--- src/rtl/timer_pkg.sv ---
// Shared types and widths for the timing subsystem (down-count timer and interval meter).
package timer_pkg;

  typedef enum logic {IDLE, RUN} meter_state_t;

  localparam int TIMER_WIDTH = 10;

endpackage : timer_pkg

--- src/rtl/interval_meter_if.sv ---
// Control/result bundle between an interval meter and its user.
interface interval_meter_if
  import timer_pkg::*;
#(
  parameter int WIDTH = TIMER_WIDTH
);

  logic             start;
  logic             stop;
  logic             busy;
  logic [WIDTH-1:0] result;
  logic             valid;
  logic             ovf;

  modport master (output start, output stop,
                  input  busy,  input  result, input valid, input ovf);

  modport slave  (input  start, input  stop,
                  output busy,  output result, output valid, output ovf);

endinterface : interval_meter_if

--- src/rtl/sat_counter.sv ---
// Up-counter that sticks at all-ones instead of wrapping, with synchronous clear.
module sat_counter #(
  parameter int WIDTH = 10
) (
  input  logic             clk,
  input  logic             areset_n,
  input  logic             clr,
  input  logic             inc,
  output logic [WIDTH-1:0] q,
  output logic             at_max
);

  assign at_max = &q;

  always_ff @(posedge clk or negedge areset_n) begin
    if (!areset_n) begin
      q <= '0;
    end else if (clr) begin
      q <= '0;
    end else if (inc && !at_max) begin
      q <= q + 1'b1;
    end
  end

endmodule : sat_counter

--- src/rtl/interval_meter.sv ---
// Counts clock edges from start to stop and reports the interval with a one-cycle valid.
// Build option INTERVAL_METER_TIMEOUT_EN: a run that saturates ends by itself one edge later.
//
//   state | meaning
//   ------+-------------------------------------------------
//   IDLE  | no measurement open; start opens one
//   RUN   | counting edges since start; stop captures result
module interval_meter
  import timer_pkg::*;
#(
  parameter int WIDTH = TIMER_WIDTH
) (
  input  logic              clk,
  input  logic              areset_n,
  interval_meter_if.slave   bus
);

  localparam logic [WIDTH-1:0] MAX = '1;

  meter_state_t     state_q, state_d;
  logic [WIDTH-1:0] cnt;
  logic             at_max;
  logic             cnt_clr, cnt_inc;
  logic             sat_q, sat_clr, sat_set;
  logic             cap_en, cap_ovf;
  logic [WIDTH-1:0] cap_val, cnt_next_sat;
  logic [WIDTH-1:0] result_q;
  logic             valid_q, ovf_q;

  sat_counter #(.WIDTH(WIDTH)) u_cnt (
    .clk      (clk),
    .areset_n (areset_n),
    .clr      (cnt_clr),
    .inc      (cnt_inc),
    .q        (cnt),
    .at_max   (at_max)
  );

  // The value a stop on this edge reports: the interval counted so far plus this edge.
  assign cnt_next_sat = at_max ? MAX : cnt + 1'b1;

  always_ff @(posedge clk or negedge areset_n) begin
    if (!areset_n) begin
      state_q <= IDLE;
    end else begin
      state_q <= state_d;
    end
  end

  always_comb begin
    state_d = state_q;
    cnt_clr = 1'b0;
    cnt_inc = 1'b0;
    sat_clr = 1'b0;
    sat_set = 1'b0;
    cap_en  = 1'b0;
    cap_val = '0;
    cap_ovf = 1'b0;
    case (state_q)
      IDLE: begin
        if (bus.start && bus.stop) begin
          cap_en = 1'b1;
        end else if (bus.start) begin
          cnt_clr = 1'b1;
          sat_clr = 1'b1;
          state_d = RUN;
        end
      end
      RUN: begin
        if (bus.stop) begin
          cap_en  = 1'b1;
          cap_val = cnt_next_sat;
          cap_ovf = sat_q | at_max;
          // start on the same edge opens the next measurement with no gap
          if (bus.start) begin
            cnt_clr = 1'b1;
            sat_clr = 1'b1;
          end else begin
            state_d = IDLE;
          end
        end else if (bus.start) begin
          cnt_clr = 1'b1;
          sat_clr = 1'b1;
        end else begin
`ifdef INTERVAL_METER_TIMEOUT_EN
          if (at_max) begin
            cap_en  = 1'b1;
            cap_val = MAX;
            cap_ovf = 1'b1;
            state_d = IDLE;
          end else begin
            cnt_inc = 1'b1;
          end
`else
          cnt_inc = 1'b1;
          sat_set = at_max;
`endif
        end
      end
      default: state_d = IDLE;
    endcase
  end

  always_ff @(posedge clk or negedge areset_n) begin
    if (!areset_n) begin
      sat_q    <= 1'b0;
      valid_q  <= 1'b0;
      result_q <= '0;
      ovf_q    <= 1'b0;
    end else begin
      if (sat_clr) begin
        sat_q <= 1'b0;
      end else if (sat_set) begin
        sat_q <= 1'b1;
      end
      valid_q <= cap_en;
      if (cap_en) begin
        result_q <= cap_val;
        ovf_q    <= cap_ovf;
      end
    end
  end

  assign bus.busy   = (state_q == RUN);
  assign bus.valid  = valid_q;
  assign bus.result = result_q;
  assign bus.ovf    = ovf_q;

endmodule : interval_meter

--- src/flat_wrapper.sv ---
// flat-port wrapper written by rule: the top's interface ports become plain ports
module interval_meter_flat import timer_pkg::*;
#(
  parameter int WIDTH = TIMER_WIDTH
)
  (clk, areset_n, bus_start, bus_stop, bus_busy, bus_result, bus_valid, bus_ovf);
  interval_meter_if #(.WIDTH(WIDTH)) bus_i ();
  input  logic clk;
  input  logic areset_n;
  input wire logic [$bits(bus_i.start)-1:0] bus_start;
  input wire logic [$bits(bus_i.stop)-1:0] bus_stop;
  output wire logic [$bits(bus_i.busy)-1:0] bus_busy;
  output wire logic [$bits(bus_i.result)-1:0] bus_result;
  output wire logic [$bits(bus_i.valid)-1:0] bus_valid;
  output wire logic [$bits(bus_i.ovf)-1:0] bus_ovf;
  assign bus_i.start = bus_start;
  assign bus_i.stop = bus_stop;
  assign bus_busy = bus_i.busy;
  assign bus_result = bus_i.result;
  assign bus_valid = bus_i.valid;
  assign bus_ovf = bus_i.ovf;
  interval_meter #(.WIDTH(WIDTH)) u_core (.clk(clk), .areset_n(areset_n), .bus(bus_i));
endmodule
--- config.mk ---
export PLATFORM = asap7
export DESIGN_NAME = interval_meter_flat
export DESIGN_NICKNAME = d
export VERILOG_FILES = /design/src/rtl/timer_pkg.sv /design/src/rtl/interval_meter_if.sv /design/src/rtl/sat_counter.sv /design/src/rtl/interval_meter.sv /design/src/flat_wrapper.sv
export SDC_FILE = /design/constraint.sdc
export NUM_CORES = 1
export LEC_CHECK = 0
export BUFFER_PORTS_ARGS = -buffer_cell BUFx2_ASAP7_75t_R
export CORE_ASPECT_RATIO = 0.7
export CORE_MARGIN = 2
export CORE_UTILIZATION = 40
export CORNER = TC
export DETAILED_ROUTE_END_ITERATION = 10
export PLACE_DENSITY = 0.61
export SETUP_SLACK_MARGIN = 5.0
export SLEW_MARGIN = 10
export SYNTH_ARGS = -nofsm -noshare
export SYNTH_HDL_FRONTEND = slang
export SYNTH_SLANG_ARGS = --single-unit
--- constraint.sdc ---
# times in ps, capacitances in fF
create_clock -name clk -period 630 [get_ports clk]
set_input_delay 94.5 -clock clk [delete_from_list [all_inputs] [get_ports clk]]
set_output_delay 94.5 -clock clk [all_outputs]
set_load 5 [all_outputs]
==> impl_results.md, run 1 <==
* Outcome: finished, final reports clean
* Setup Buffers After CTS at 0
* Fmax at 3.05 GHz
* MaxCap Viol Count at 0
* Area grow syn2layout at 14.6%
* Non-Filler Instances at 200
* Switching share of total power at 0.401
* Unique masters post-synth at 29
* GPL Wtd Cong at 0.516
* Combinational Power Share at 0.261
* P_leak at around 15 nW
* Internal at 0.0445 mW
* Hold buffers post-CTS at 0
* H-tree depth reported by CTS at 1
* Core area at roughly 44 µm²
* Worst path cell trace: OR5x1 > OR3x1 > OA22x2 > OAI21x1
* Resize count post-CTS at 0
* Cell Pwr Density at 3400 mW/mm²
* Setup WS pre-CTS at approximately 310 ps
* Critical Path Max Stage Delay at 96 ps
* Max-slew headroom at 0.668
* Post-route cell area at around 22 µm²
* Part of the power in registers at 0.474
* Root Buffer: BUFx2
* Critical-path maximum fanout at 12
* Leading area contributor after synthesis: DFFASRHQNx1
* Total wire length at 321 µm
* Port Buffers at 16
* Clock buffer count from CTS at 3
* Via count at 1204
* Largest net degree at the start of global routing at 25
* Endpoints failing hold at 0
* Seq cells post-synth at 24
* Dpl cells at 196
* Vias per inst at approximately 6.0
* Clock latency on the worst-skew pair at ~51 ps
* Die outline width at 12.3 µm
* Overall power at roughly 0.074 mW
* Wire length per cell at 1.61 µm
* Fillers at ~240
* Setup tns final at 0 ps
* CTS clock-pin slew for the worst setup and hold paths at 41 ps
* Final worst-path cycle share at 0.521
* Std cell rows at 20
* First drt pass iteration count at 2
* Synth top area cells: DFFASRHQNx1, OAI21x1, OA21x2, OR3x1, INVx1
* Min Clock Period, post-route at 328 ps
* GR Util All Layers at 0.0341
* Setup crit start kind: flop
* CTS Sinks at 24
* Actual slew at the worst max-slew pin at 106 ps
* Die height at 9.78 µm
* CTS tree: built
* Slowest-stage cell, CP: DFFASRHQNx1
* Net Switching at 0.0298 mW
* RSZ-0062 raised after global routing: false
* Layout cell share with drive strength beyond 1 at 0.281
* Slew Viols, Final at 0
* Crit end category: flop
* Synth warnings at 1
* IO Count at 17
* Final WS setup at 302 ps
* DRT antenna net count at 0
* Die ar. at 120 µm²
* Seq/Total Area, Yosys at 0.477
* CP Data Required Time at 661 ps
* Reg2Reg Depth at 4
* Clock Power Share at 0.264
* Post-synth top area share at 0.477
* Post-Syn Area at ~19 µm²
* Worst hold path class: input port to async pin
* Vias in the first global route at 1089
* Mean Syn Cell Area at 0.153 µm²
* Placed cell area at 21.6 µm²
* Iteration-0 DRC Markers at 34
* Initial Util at 0.433
* Cell count after synthesis at 125
* VDD IR max at 0.999 mV
* Longest Clk Path Bufs at 2
* First-pass GRT wire length at 549 µm
* Diodes inserted at 0
* Post-layout net count at 165
* Final setup viols at 0
* DRC at 0
* Aggregate global routing overflow at 0
* Arrival time at the worst endpoint at roughly 360 ps
* Clock Skew at 5.64 ps
* Hpwl dp at 245 µm
* WS Path Type: flop to flop
cells in the mapped netlist, drive strengths merged:
cell	n
NAND2	4
OA22	2
OA21	9
OR2	3
OA33	1
AOI21	3
OA31	1
NOR2	1
AND2	1
OR4	2
OAI22	5
DFFASRHQN	24
BUF	8
TIEHI	1
AO21	7
INV	19
XOR2	1
NOR3	1
OR5	1
OR3	10
AND3	1
OAI21	16
XNOR2	4
flip-flops by register name, indices dropped and copies added, names as in the netlist:
signal,count
u_core.bus.ovf,1
u_core.sat_q,1
u_core.bus.busy,1
u_core.bus.result,10
u_core.bus.valid,1
u_core.u_cnt.q,10
through the flow:
stage                      util  hold slack, ps
after floorplan               -            54.8
after global placement    0.490            56.5
after detailed placement  0.490            56.9
after CTS                 0.496            52.3
after global routing      0.496            52.1
final                     0.496            51.6
routing by layer:
layer / part of all wire / wire [µm] / GRT usage
M3: 0.45 / 146 / 0.0574
M7: 0 / 0 / 0
M2: 0.45 / 145 / 0.0868
M6: 0 / 0 / 0
M5: 0.022 / 7 / 0.00814
M4: 0.069 / 22 / 0.0156
path summary, 6_finish.rpt:
check                                           from              endpoint  slack [ps]
worst max register to register     u_core.u_cnt.q[1]  u_core.bus.result[7]         302
min in group clk                u_core.bus.result[5]  u_core.bus.result[5]          53
worst min register to register  u_core.bus.result[5]  u_core.bus.result[5]          53
max in group asynchronous                   areset_n       u_core.bus.busy         550
worst min-delay path                        areset_n     u_core.u_cnt.q[4]          52
worst max-delay path               u_core.u_cnt.q[1]  u_core.bus.result[7]         302
critical path, delay by kind of cell, from the launching register on:
| kind | cells | cell delay, ps |
|---|---|---|
| compound gates | 2 | 55 |
| simple gates | 2 | 157 |
| flops | 1 | 96 |
power by group through the flow:
| stage | clock network [mW] | logic (mW) | registers [mW] |
|---|---|---|---|
| 6_report | 0.0196 | 0.0194 | 0.0353 |
| 5_1_grt | 0.0214 | 0.0206 | 0.0356 |
| 4_1_cts | 0.0204 | 0.0197 | 0.0353 |
| 3_5_place_dp | 0 | 0.0196 | 0.0364 |
| 3_3_place_gp | 0 | 0.0196 | 0.0364 |
| 2_1_floorplan | 0 | 0.0172 | 0.0353 |
cell type report:
cell class	instances	area (µm²)	area share
clock buffer	3	0.219	0.0100
clock inverter	1	0.0729	0.00334
inverter	19	0.846	0.0387
multi-input combinational	73	8.24	0.377
sequential	24	9.10	0.416
tap	40	1.17	0.0534
tie	24	1.05	0.0480
timing repair buffer	16	1.17	0.0534
kinds of logic (layout without fill, tap and decap cells):
logic type,count (synthesis),in the layout,synth area share
xor gates and xnor gates,5,5,0.0420
and+or+nand+nor,24,24,0.121
buffers and inverters,27,39,0.0887
DFF,24,24,0.477
AOI/OAI and AO/OA,44,44,0.269
other,1,24,0.00229
layout by cell type (no fill, tap or decap), types with 2 or more instances in the layout:
cell type    netlist  layout
OAI21x1           16      16
OAI22x1            5       5
OR2x2              3       3
NAND2x1            3       3
AOI21x1            3       3
OR3x1             10      10
BUFx2              3      19
DFFASRHQNx1       24      24
AO21x1             7       7
OA21x2             9       9
OA22x2             2       2
TIEHIx1            1      24
XNOR2x2            4       4
INVx1             18      18
Power figures use the tool's default switching activity.
==> run 2: changes to the inputs <==
Clock period 630 ps to 320 ps, I/O delays scaled along.
==> impl_results.md, run 2 (synthesized netlist as in run 1, its figures left out) <==
* Post-layout net count at 168 (was 165)
* Endpoints failing hold at 0 (unchanged)
* Final worst-path cycle share at 0.867 (was 0.521)
* Setup WS pre-CTS at 47.8 ps (was 307 ps)
* Critical Path Max Stage Delay at 83 ps (was 96 ps)
* Crit end category: flop (unchanged)
* Worst hold margin at 3.55 ps (was 51.6 ps)
* Resize count post-CTS at 0 (unchanged)
* Initial Util at 0.433 (unchanged)
* Final setup viols at 0 (unchanged)
* CP Data Required Time at 352 ps (was 661 ps)
* Crit path max-delay family: simple AND/OR/NAND/NOR gates (unchanged)
* Commonest non-fill, non-tap cells in the layout: DFFASRHQNx1, TIEHIx1, BUFx2 (unchanged)
* Placed cell area at 21.8 µm² (was 21.6 µm²)
* Post-route cell area at 22.1 µm² (was 21.9 µm²)
* Critical-path maximum fanout at 12 (unchanged)
* Root Buffer: BUFx2 (unchanged)
* Slowest-stage cell, CP: DFFASRHQNx1 (unchanged)
* Setup Buffers After CTS at 0 (unchanged)
* Outcome: finished, final reports clean (unchanged)
* Layout cell share with drive strength beyond 1 at 0.294 (was 0.281)
* First-pass GRT wire length at 553 µm (was 549 µm)
* First drt pass iteration count at 2 (unchanged)
* H-tree depth reported by CTS at 1 (unchanged)
* Min Clock Period, post-route at 277 ps (was 328 ps)
* Clock Skew at 4.85 ps (was 5.64 ps)
* RSZ-0062 raised after global routing: false (unchanged)
* P_leak at 15.5 nW (was 15.0 nW)
* DRT antenna net count at 0 (unchanged)
* Die outline width at 12.3 µm (unchanged)
* Via count at 1201 (was 1204)
* Largest net degree at the start of global routing at 25 (unchanged)
* Setup crit start kind: flop (unchanged)
* Setup tns final at 0 ps (unchanged)
* Fillers at 227 (was 237)
* Total wire length at 335 µm (was 321 µm)
* Critical path buffers and inverters at 0 (unchanged)
* CP Depth at 4 (unchanged)
* DRC at 0 (unchanged)
* Final core utilization at 0.502 (was 0.496)
* Cell Pwr Density at 6730 mW/mm² (was 3400 mW/mm²)
* Hpwl dp at 257 µm (was 245 µm)
* Std cell rows at 20 (unchanged)
* Core area at 44.0 µm² (unchanged)
* Max-slew headroom at 0.666 (was 0.668)
* Wire length per cell at 1.65 µm (was 1.61 µm)
* M4 wire len at 24 µm (was 22 µm)
* Wl on M2 at 149 µm (was 145 µm)
* IO Count at 17 (unchanged)
* MaxCap Viol Count at 0 (unchanged)
* Die ar. at 120 µm² (unchanged)
* GPL Wtd Cong at 0.514 (was 0.516)
* Diodes inserted at 0 (unchanged)
* Port Buffers at 16 (unchanged)
* GR Util All Layers at 0.0347 (was 0.0341)
* Reg2Reg Depth at 4 (unchanged)
* M3 Wirelength at 153 µm (was 146 µm)
* Vias in the first global route at 1098 (was 1089)
* Clock latency on the worst-skew pair at 51 ps (about the same)
* Final WS setup at 42.6 ps (was 302 ps)
* Hold buffers post-CTS at 0 (unchanged)
* Vias per inst at 5.92 (was 6.02)
* Area grow syn2layout at 16.0% (was 14.6%)
* Clock buffer count from CTS at 3 (unchanged)
* Arrival time at the worst endpoint at 309 ps (was 359 ps)
* Highest metal layer with signal wires: M5 (unchanged)
* Worst path cell trace: OR5x1 > OR3x1 > OA22x2 > OAI21x1 (unchanged)
* VDD IR max at 2.15 mV (was 0.999 mV)
* Slew Viols, Final at 0 (unchanged)
* Actual slew at the worst max-slew pin at 107 ps (was 106 ps)
* Fmax at 3.61 GHz (was 3.05 GHz)
* CTS tree: built (unchanged)
* Worst hold path class: input port to async pin (unchanged)
* Longest Clk Path Bufs at 2 (unchanged)
* Iteration-0 DRC Markers at 43 (was 34)
* Aggregate global routing overflow at 0 (unchanged)
* CTS clock-pin slew for the worst setup and hold paths at 42 ps (was 41 ps)
* WS Path Type: flop to flop (unchanged)
* Die height at 9.78 µm (unchanged)
* CTS Sinks at 24 (unchanged)
run 2: metrics by stage:
step	total power, mW	instances
2_1_floorplan	0.103	148
3_3_place_gp	0.111	199
3_5_place_dp	0.112	199
4_1_cts	0.150	203
5_1_grt	0.154	203
6_report	0.149	203
run 2: path summary, 6_finish.rpt:
check                                             to  slack (ps)              start
worst max register to register  u_core.bus.result[7]          43  u_core.u_cnt.q[2]
worst max-delay path            u_core.bus.result[7]          43  u_core.u_cnt.q[2]
worst min register to register        u_core.bus.ovf          54     u_core.bus.ovf
min in group clk                    u_core.bus.valid          32           bus_stop
worst min-delay path               u_core.u_cnt.q[1]           4           areset_n
max in group asynchronous          u_core.u_cnt.q[9]         287           areset_n
run 2: layout make-up:
type | instances | area (µm²) | area share
clock buffers | 3 | 0.219 | 0.00989
clock inverters | 1 | 0.0729 | 0.00330
inverters | 19 | 0.846 | 0.0382
multi-input cells | 73 | 8.24 | 0.372
flip-flops and latches | 24 | 9.10 | 0.411
well taps | 40 | 1.17 | 0.0527
tie cells | 24 | 1.05 | 0.0475
repair buffers | 19 | 1.43 | 0.0646
run 2: per-layer routing:
layer  vias to the layer above  GRT usage
M3                          48     0.0599
M4                          12     0.0149
M2                         669     0.0882
M7                           -          0
M6                           0          0
M5                           0    0.00746
M1                         472          -
run 2: report_power, final:
part / internal (mW) / switching [mW]
clock network: 0.0111 / 0.0286
registers: 0.0621 / 0.00597
logic: 0.0154 / 0.0258
==> run 3: changes to the inputs <==
Settings changed: CORE_MARGIN 2 to 1, GPL_TIMING_DRIVEN set to 1.
==> impl_results.md, run 3 (synthesized netlist as in run 1, its figures left out) <==
* CTS Sinks at 24 (unchanged)
* GPL Wtd Cong at 0.502 (was 0.514)
* Initial Util at 0.410 (was 0.433)
* Area grow syn2layout at 16.3% (was 16.0%)
* Worst hold path class: input port to async pin (unchanged)
* Vias in the first global route at 1114 (was 1098)
* Crit end category: flop (unchanged)
* Endpoints failing hold at 0 (unchanged)
* Core area at 46.5 µm² (was 44.0 µm²)
* Die ar. at 79.7 µm² (was 120 µm²)
* Hpwl dp at 240 µm (was 257 µm)
* Die outline width at 10.3 µm (was 12.3 µm)
* Slew Viols, Final at 0 (unchanged)
* Commonest non-fill, non-tap cells in the layout: DFFASRHQNx1, TIEHIx1, BUFx2 (unchanged)
* M2 Usage GRT at 0.135 (was 0.0882)
* Final WS setup at 41.7 ps (was 42.6 ps)
* Aggregate global routing overflow at 0 (unchanged)
* Wire length per cell at 1.56 µm (was 1.65 µm)
* Final worst-path cycle share at 0.870 (was 0.867)
* Std cell rows at 21 (was 20)
* Placed cell area at 21.9 µm² (was 21.8 µm²)
* Critical path buffers and inverters at 0 (unchanged)
* Root Buffer: BUFx2 (unchanged)
* Worst flop-to-flop path endpoint: u_core.bus.result[7] (unchanged)
* Max-slew headroom at 0.675 (was 0.666)
* Setup crit start kind: flop (unchanged)
* First-pass GRT wire length at 516 µm (was 553 µm)
* Critical-path maximum fanout at 12 (unchanged)
* Total wire length at 319 µm (was 335 µm)
* Setup WS pre-CTS at 48.2 ps (was 47.8 ps)
* MaxCap Viol Count at 0 (unchanged)
* Resize count post-CTS at 0 (unchanged)
* Worst path cell trace: OR5x1 > OR3x1 > OA22x2 > OAI21x1 (unchanged)
* Die height at 7.78 µm (was 9.78 µm)
* M3 Use GR at 0.0898 (was 0.0599)
* Critical Path Max Stage Delay at 83 ps (about the same)
* Min Clock Period, post-route at 278 ps (was 277 ps)
* Crit path max-delay family: simple AND/OR/NAND/NOR gates (unchanged)
* First drt pass iteration count at 2 (unchanged)
* Actual slew at the worst max-slew pin at 104 ps (was 107 ps)
* Post-layout net count at 168 (unchanged)
* Via count at 1234 (was 1201)
* Setup tns final at 0 ps (unchanged)
* H-tree depth reported by CTS at 1 (unchanged)
* Clock buffer count from CTS at 3 (unchanged)
* Iteration-0 DRC Markers at 10 (was 43)
* GR Util All Layers at 0.0516 (was 0.0347)
* Vias per inst at 6.02 (was 5.92)
* Worst Setup SP: u_core.u_cnt.q[2] (unchanged)
* Largest net degree at the start of global routing at 25 (unchanged)
* Worst r2r src: u_core.u_cnt.q[2] (unchanged)
* Fmax at 3.59 GHz (was 3.61 GHz)
* Busiest layer in global routing: M2 (unchanged)
* WS Path Type: flop to flop (unchanged)
* RSZ-0062 raised after global routing: false (unchanged)
* Cell Pwr Density at 6690 mW/mm² (was 6730 mW/mm²)
* DRT antenna net count at 0 (unchanged)
* Final setup viols at 0 (unchanged)
* Hold buffers post-CTS at 0 (unchanged)
* Clock latency on the worst-skew pair at 50 ps (was 51 ps)
* M4 Use GR at 0.0210 (was 0.0149)
* Post-route cell area at 22.2 µm² (was 22.1 µm²)
* DRC at 0 (unchanged)
* Clock Skew at 5.53 ps (was 4.85 ps)
* CTS clock-pin slew for the worst setup and hold paths at 43 ps (was 42 ps)
* Reg2Reg Depth at 4 (unchanged)
* Layout cell share with drive strength beyond 1 at 0.294 (unchanged)
* Reg2reg setup slack at 42 ps (was 43 ps)
* Diodes inserted at 0 (unchanged)
* Port Buffers at 16 (unchanged)
* Outcome: finished, final reports clean (unchanged)
* Setup Buffers After CTS at 0 (unchanged)
* VDD IR max at 2.40 mV (was 2.15 mV)
* CP Data Required Time at 350 ps (was 352 ps)
* Slowest-stage cell, CP: DFFASRHQNx1 (unchanged)
* Arrival time at the worst endpoint at 309 ps (about the same)
* IO Count at 17 (unchanged)
* Longest Clk Path Bufs at 2 (unchanged)
* CTS tree: built (unchanged)
* P_leak at 15.5 nW (unchanged)
==> run 3: worst max-delay path by stage <==
stage                                end  slack [ps]  depth (start not counted)
floorplan           u_core.bus.result[7]          51                          7
global placement    u_core.bus.result[7]          54                          4
detailed placement  u_core.bus.result[7]          48                          4
CTS                 u_core.bus.result[7]          45                          4
global route        u_core.bus.result[7]          35                          4
finish              u_core.bus.result[7]          42                          4
==> run 3: cell type report <==
cell class,count,area (µm²)
clock inverters,1,0.0729
well taps,42,1.22
fillers,255,24.4
clock buffers,3,0.219
repair buffers,19,1.43
flip-flops and latches,24,9.10
inverters,19,0.846
multi-input cells,73,8.24
tie cells,24,1.05
==> run 3: layer usage <==
layer  up-vias  wire length (µm)
M1         472                 -
M2         693               139
M3          60               140
M4           9                30
M5           0                 8
M6           0                 0
M7           -                 0
==> run 3: per-stage QoR <==
step | util | total power, mW | std cells | hold WS [ps]
5_1_grt | 0.477 | 0.154 | 205 | 4.95
3_5_place_dp | 0.470 | 0.112 | 201 | 56.9
4_1_cts | 0.477 | 0.149 | 205 | 4.84
3_3_place_gp | 0.470 | 0.111 | 201 | 56.5
2_1_floorplan | - | 0.103 | 148 | 26.8
6_report | 0.477 | 0.148 | 205 | 4.85
==> run 3: report_power, final <==
part | switching (mW) | internal [mW]
Clock | 0.0279 | 0.0111
Sequential | 0.00604 | 0.0621
Combinational | 0.0257 | 0.0154
Total | 0.0596 | 0.0887
